$ cat src/rtl/cci_mpf_shim_pkg.sv
// Shared types and elaboration-time parameter checks for the MPF shim request buffer.
package cci_mpf_shim_pkg;

    // Upper bound on buffer depth; the count typedef is sized to hold any legal occupancy.
    localparam int CCI_MPF_REQ_BUF_MAX_ENTRIES = 1024;

    typedef logic [$clog2(CCI_MPF_REQ_BUF_MAX_ENTRIES + 1) - 1:0] t_cci_mpf_req_buf_count;

    function automatic bit cci_mpf_req_buf_params_ok(input int n_entries, input int slack);
        return (n_entries >= 4) &&
               (n_entries <= CCI_MPF_REQ_BUF_MAX_ENTRIES) &&
               ((n_entries & (n_entries - 1)) == 0) &&
               (slack >= 0) &&
               (slack < n_entries - 1);
    endfunction

endpackage

$ cat src/rtl/cci_mpf_prim_lutram_fifo_storage.sv
// N_ENTRIES x DATA_WIDTH storage: clocked write port, combinational read port.
module cci_mpf_prim_lutram_fifo_storage
    import cci_mpf_shim_pkg::*;
#(
    parameter int DATA_WIDTH = 128,
    parameter int N_ENTRIES  = 16,
    localparam int PTR_W     = $clog2(N_ENTRIES)
)(
    input  logic                  clk,
    input  logic                  wr_en,
    input  logic [PTR_W-1:0]      wr_addr,
    input  logic [DATA_WIDTH-1:0] wr_data,
    input  logic [PTR_W-1:0]      rd_addr,
    output logic [DATA_WIDTH-1:0] rd_data
);

    logic [DATA_WIDTH-1:0] mem [N_ENTRIES];

    always_ff @(posedge clk) begin
        if (wr_en) begin
            mem[wr_addr] <= wr_data;
        end
    end

    // A read in the same cycle as a write to the same slot returns the old entry.
    assign rd_data = mem[rd_addr];

endmodule

$ cat src/rtl/cci_mpf_shim_req_buffer.sv
// Request-channel buffer between the AFU and MPF: absorbs requests issued under
// flow control and registers both sides to break the AFU-to-shim timing path.
module cci_mpf_shim_req_buffer
    import cci_mpf_shim_pkg::*;
#(
    parameter int DATA_WIDTH = 128,
    parameter int N_ENTRIES  = 16,
    parameter int SLACK      = 4,
    localparam int CNT_W     = $clog2(N_ENTRIES + 1)
)(
    input  logic                  clk,
    input  logic                  reset,
    input  logic                  afu_req_valid,
    input  logic [DATA_WIDTH-1:0] afu_req_data,
    output logic                  afu_alm_full,
    output logic                  mpf_req_valid,
    output logic [DATA_WIDTH-1:0] mpf_req_data,
    input  logic                  mpf_alm_full,
    output logic [CNT_W-1:0]      fifo_count,
    output logic                  overflow_err
);

    localparam int PTR_W = $clog2(N_ENTRIES);
    localparam logic [PTR_W-1:0] PTR_ONE  = PTR_W'(1);
    localparam logic [CNT_W-1:0] FULL_CNT = CNT_W'(N_ENTRIES);
    localparam t_cci_mpf_req_buf_count ALM_THRESH =
        t_cci_mpf_req_buf_count'(N_ENTRIES - SLACK);

    if (!cci_mpf_req_buf_params_ok(N_ENTRIES, SLACK)) begin : g_bad_params
        $error("cci_mpf_shim_req_buffer: N_ENTRIES must be a power of 2 >= 4 and SLACK < N_ENTRIES-1");
    end

    logic [PTR_W-1:0]       wr_ptr;
    logic [PTR_W-1:0]       rd_ptr;
    logic [CNT_W-1:0]       count;
    logic                   enq;
    logic                   deq;
    logic                   drop;
    t_cci_mpf_req_buf_count count_next;
    logic [DATA_WIDTH-1:0]  rd_data;

    cci_mpf_prim_lutram_fifo_storage #(
        .DATA_WIDTH (DATA_WIDTH),
        .N_ENTRIES  (N_ENTRIES)
    ) storage (
        .clk     (clk),
        .wr_en   (enq),
        .wr_addr (wr_ptr),
        .wr_data (afu_req_data),
        .rd_addr (rd_ptr),
        .rd_data (rd_data)
    );

    // Full/empty come from the registered count; a same-cycle dequeue frees a slot at full.
    always_comb begin
        deq        = (count != '0) && !mpf_alm_full;
        enq        = afu_req_valid && ((count != FULL_CNT) || deq);
        drop       = afu_req_valid && !enq;
        count_next = t_cci_mpf_req_buf_count'(count)
                   + t_cci_mpf_req_buf_count'(enq)
                   - t_cci_mpf_req_buf_count'(deq);
    end

    always_ff @(posedge clk) begin
        if (reset) begin
            wr_ptr        <= '0;
            rd_ptr        <= '0;
            count         <= '0;
            mpf_req_valid <= 1'b0;
            mpf_req_data  <= '0;
            afu_alm_full  <= 1'b0;
            overflow_err  <= 1'b0;
        end else begin
            if (enq) begin
                wr_ptr <= wr_ptr + PTR_ONE;
            end
            if (deq) begin
                rd_ptr        <= rd_ptr + PTR_ONE;
                mpf_req_data  <= rd_data;
                mpf_req_valid <= 1'b1;
            end else begin
                mpf_req_valid <= 1'b0;
            end
            if (drop) begin
                overflow_err <= 1'b1;
            end
            count        <= count_next[CNT_W-1:0];
            afu_alm_full <= (count_next >= ALM_THRESH);
        end
    end

    assign fifo_count = count;

endmodule

$ cat config.mk
export PLATFORM = asap7
export DESIGN_NAME = cci_mpf_shim_req_buffer
export DESIGN_NICKNAME = d
export VERILOG_FILES = /design/src/rtl/cci_mpf_shim_pkg.sv /design/src/rtl/cci_mpf_prim_lutram_fifo_storage.sv /design/src/rtl/cci_mpf_shim_req_buffer.sv
export SDC_FILE = /design/constraint.sdc
export NUM_CORES = 2
export LEC_CHECK = 0
export BUFFER_PORTS_ARGS = -buffer_cell BUFx2_ASAP7_75t_R
export CAP_MARGIN = 15
export CORE_UTILIZATION = 55
export CORNER = BC
export CTS_CLUSTER_DIAMETER = 15
export CTS_CLUSTER_SIZE = 28
export DETAILED_ROUTE_END_ITERATION = 8
export PLACE_DENSITY = 0.74
export RECOVER_POWER = 25
export SLEW_MARGIN = 20
export SYNTH_ARGS = -nofsm -noshare
export SYNTH_HDL_FRONTEND = slang
export SYNTH_SLANG_ARGS = --single-unit
$ cat constraint.sdc
# times in ps, capacitances in fF
create_clock -name clk -period 292 [get_ports clk]
set_input_delay 14.6 -clock clk [delete_from_list [all_inputs] [get_ports clk]]
set_output_delay 14.6 -clock clk [all_outputs]
set_load 1 [all_outputs]
==> run metrics <==
Die Area 2870 sq um; nets 12,100; Setup WS pre-CTS 10.6 ps; Synth top area share 43.7%; PD cells 23,900 nW/um^2; status finished, violations left; Sw Ratio 29.9%; Fin Hold WS 18.1 ps; fin crit share 101%; chip width 53.6 microns; CTS sink cnt 2,192; clock skew 17.3 ps; Crit Path Class reg -> reg; CP startpoint kind flip-flop; FF-to-FF End mpf_req_data[34]$_SDFFE_PP0P_; WP buf/inv 2; R2R Path Start rd_ptr[1]$_SDFFE_PP0P_; Routed WL 31,800 microns; DRC 0; Switch Pwr 11.2 mW; syn_area_per_cell 0.130 sq um; hold endpoint storage.mem[1][12]$_DFFE_PP_; vias in the first global route 89,400; GPL Wtd Cong 0.569; cells along the critical path BUFx6f, BUFx24, OA211x2, OA33x2, AO21x1, AND3x1; syn_nets 11,400; Ports 268; CP Data Arrival Time 372 ps; Netlist cell types 31; slew of the pin with the lowest slew margin 188 ps; slew margin rel. 41.3%; fmax 3390 MHz; Seq pwr share 44.6%; diode count 0; family with the most delay on the worst path compound AO/OA/AOI/OAI gates; max incr delay on CP 78 ps; Yosys warning count 1; Worst setup EP type flip-flop; minimum clock period 295 ps; DP HPWL 20,300 microns; sequential fraction of the synthesis area 43.7%; Max-cap violations 0; commonest non-fill, non-tap cell in the layout NAND2x1; Die Y-Extent 53.6 microns; total CTS buffers 89; Initial DRC Count 2,616; HP Start afu_req_data[12]; clock share of power 21.0%; P_int 26.2 mW; largest net degree at the start of global routing 89; Area contributors post-synth DFFHQNx1 44%, NAND2x1 19%, OA21x2 14%, OA211x2 8.2%, INVx1 3.5%; CTS tree built; Post-Syn Instances 11,300; Starting Density 55.3%; Rows 190; Final Worst Setup Slack -2.88 ps; final setup vio count 3; CP required 369 ps; clk buf depth 3; cell count of the worst reg-to-reg path 6; drt first pass iters 6; Via-to-Cell Ratio 8.03; antenna-violating nets left 0; Overflow after GRT 0; failing checks setup timing; FFs w/ async S/R, synth 0%; Final Hold Fails 0; worst hold path depth 8; worst min-delay path class in -> reg; slowest CP cell DFFHQNx1; Setup TNS -5.33 ps; CP max FO 77; insertion delay to the later sink of the worst-skew pair 92 ps; CTS root buf BUFx16f; Slew Limit Fails 0; Peak VDD IR 9600 uV; Synth Register Bits 2,192; combinational fraction of design power 34.4%; Area Growth Syn to Fin 7.11%; H-tree lvl count 3; global router's overall resource usage 12.9%; global-route wire length before repair 48,400 microns; WL/cell 2.54 microns; Pwr Total 37.5 mW; Reg clk slew, reported paths 24 ps; leading area contributor after synthesis DFFHQNx1; most frequent cells in the layout 3,205 x NAND2x1, 2,189 x DFFHQNx1, 2,048 x OA21x2, 1,165 x INVx1, 1,131 x BUFx2; IO Port Bufs 267; top_reg_cell synth DFFHQNx1; Core Box Area 2640 sq um; Leakage 1050 nW; share of cells above drive strength 1 42.6%; synthesized area 1460 sq um; reg2reg setup slack -3 ps; Vias 100,000
## per-stage QoR
| stage | area (sq um) | util [%] | cells |
|---|---|---|---|
| 2_1_floorplan | 1460 | - | 11300 |
| 3_3_place_gp | 1470 | 55.6 | 11600 |
| 3_5_place_dp | 1470 | 55.6 | 11600 |
| 4_1_cts | 1570 | 59.3 | 12500 |
| 5_1_grt | 1570 | 59.2 | 12500 |
| 6_report | 1570 | 59.2 | 12500 |
## worst reg2reg max path, stage delays in order, from the launching register on
cell and delay (ps):
DFFHQNx1 78, BUFx6f 36, BUFx24 29, OA211x2 83, OA33x2 30, AO21x1 19
AND3x1 14
## layout make-up
class | instances | area (sq um)
flip-flops and latches | 2192 | 639
multi-input cells | 6867 | 678
repair buffers | 1609 | 140
well taps | 572 | 16.7
inverters | 1169 | 51.2
clock buffers | 100 | 39.4
clock inverters | 6 | 1.47
fillers | 13300 | 1080
## metal layers
| layer | GRT usage [%] | vias up | wire length, microns |
|---|---|---|---|
| M7 | 0.0173 | - | 4 |
| M6 | 0 | 2 | 0 |
| M5 | 1.66 | 2 | 534 |
| M4 | 2.19 | 439 | 3450 |
| M3 | 26.2 | 5880 | 15300 |
| M2 | 32.8 | 55800 | 12500 |
| M1 | - | 38400 | - |
## registers in the layout (all words and copies together), names as in the netlist
| name | flops |
|---|---|
| storage.mem | 2048 |
| mpf_req_data | 128 |
| fifo_count | 5 |
| rd_ptr | 4 |
| wr_ptr | 4 |
| afu_alm_full | 1 |
| mpf_req_valid | 1 |
| overflow_err | 1 |
## cell families after synthesis
| group | synth area share, % |
|---|---|
| compound gates | 25.9 |
| simple gates | 20.3 |
| buf+inv | 9.98 |
| flops | 43.7 |
| xor+xnor | 0.110 |
| fa+ha+maj | 0.0140 |
## power groups by stage
stage	Clock [mW]	Combinational [mW]	Sequential, mW
6_report	7.86	12.9	16.7
5_1_grt	8.17	13.4	16.8
4_1_cts	7.89	12.8	16.7
3_5_place_dp	0	12.5	17.1
3_3_place_gp	0	12.4	17.1
2_1_floorplan	0	10.9	16.9
## synthesized netlist by cell type (2+ instances only)
cell and number:
BUFx3 197, OR2x2 5, BUFx6f 136, BUFx12f 13, AND3x1 133, XOR2x2 2, OA33x2 256, AND2x2 9
OAI21x1 3, INVx1 1168, XNOR2x2 8, OA211x2 1025, OA21x2 2048, DFFHQNx1 2192, BUFx2 601, NAND2x1 3209
OR3x1 19, BUFx4f 89, NOR2x1 4, AO21x1 130, OR4x1 7
## worst max path at each step
stage / start / end / slack, ps / depth (start not counted)
after floorplan: fifo_count[1]$_SDFF_PP0_ / afu_alm_full$_SDFF_PP0_ / 21 / 10
after global placement: fifo_count[1]$_SDFF_PP0_ / storage.mem[0][26]$_DFFE_PP_ / 14 / 7
after detailed placement: fifo_count[1]$_SDFF_PP0_ / storage.mem[4][116]$_DFFE_PP_ / 11 / 7
after CTS: fifo_count[1]$_SDFF_PP0_ / storage.mem[2][77]$_DFFE_PP_ / 4 / 7
after global routing: rd_ptr[0]$_SDFFE_PP0P_ / mpf_req_data[121]$_SDFFE_PP0P_ / -5 / 6
final: rd_ptr[1]$_SDFFE_PP0P_ / mpf_req_data[34]$_SDFFE_PP0P_ / -3 / 6
## repair_timing
action                     in CTS  in global routing
setup endpoints to repair       0                282
hold endpoints to repair     2096                  0
hold buffers                  785                  0
resized for setup               0                  5
setup buffers                   0                 13
Power figures use the tool's default switching activity.
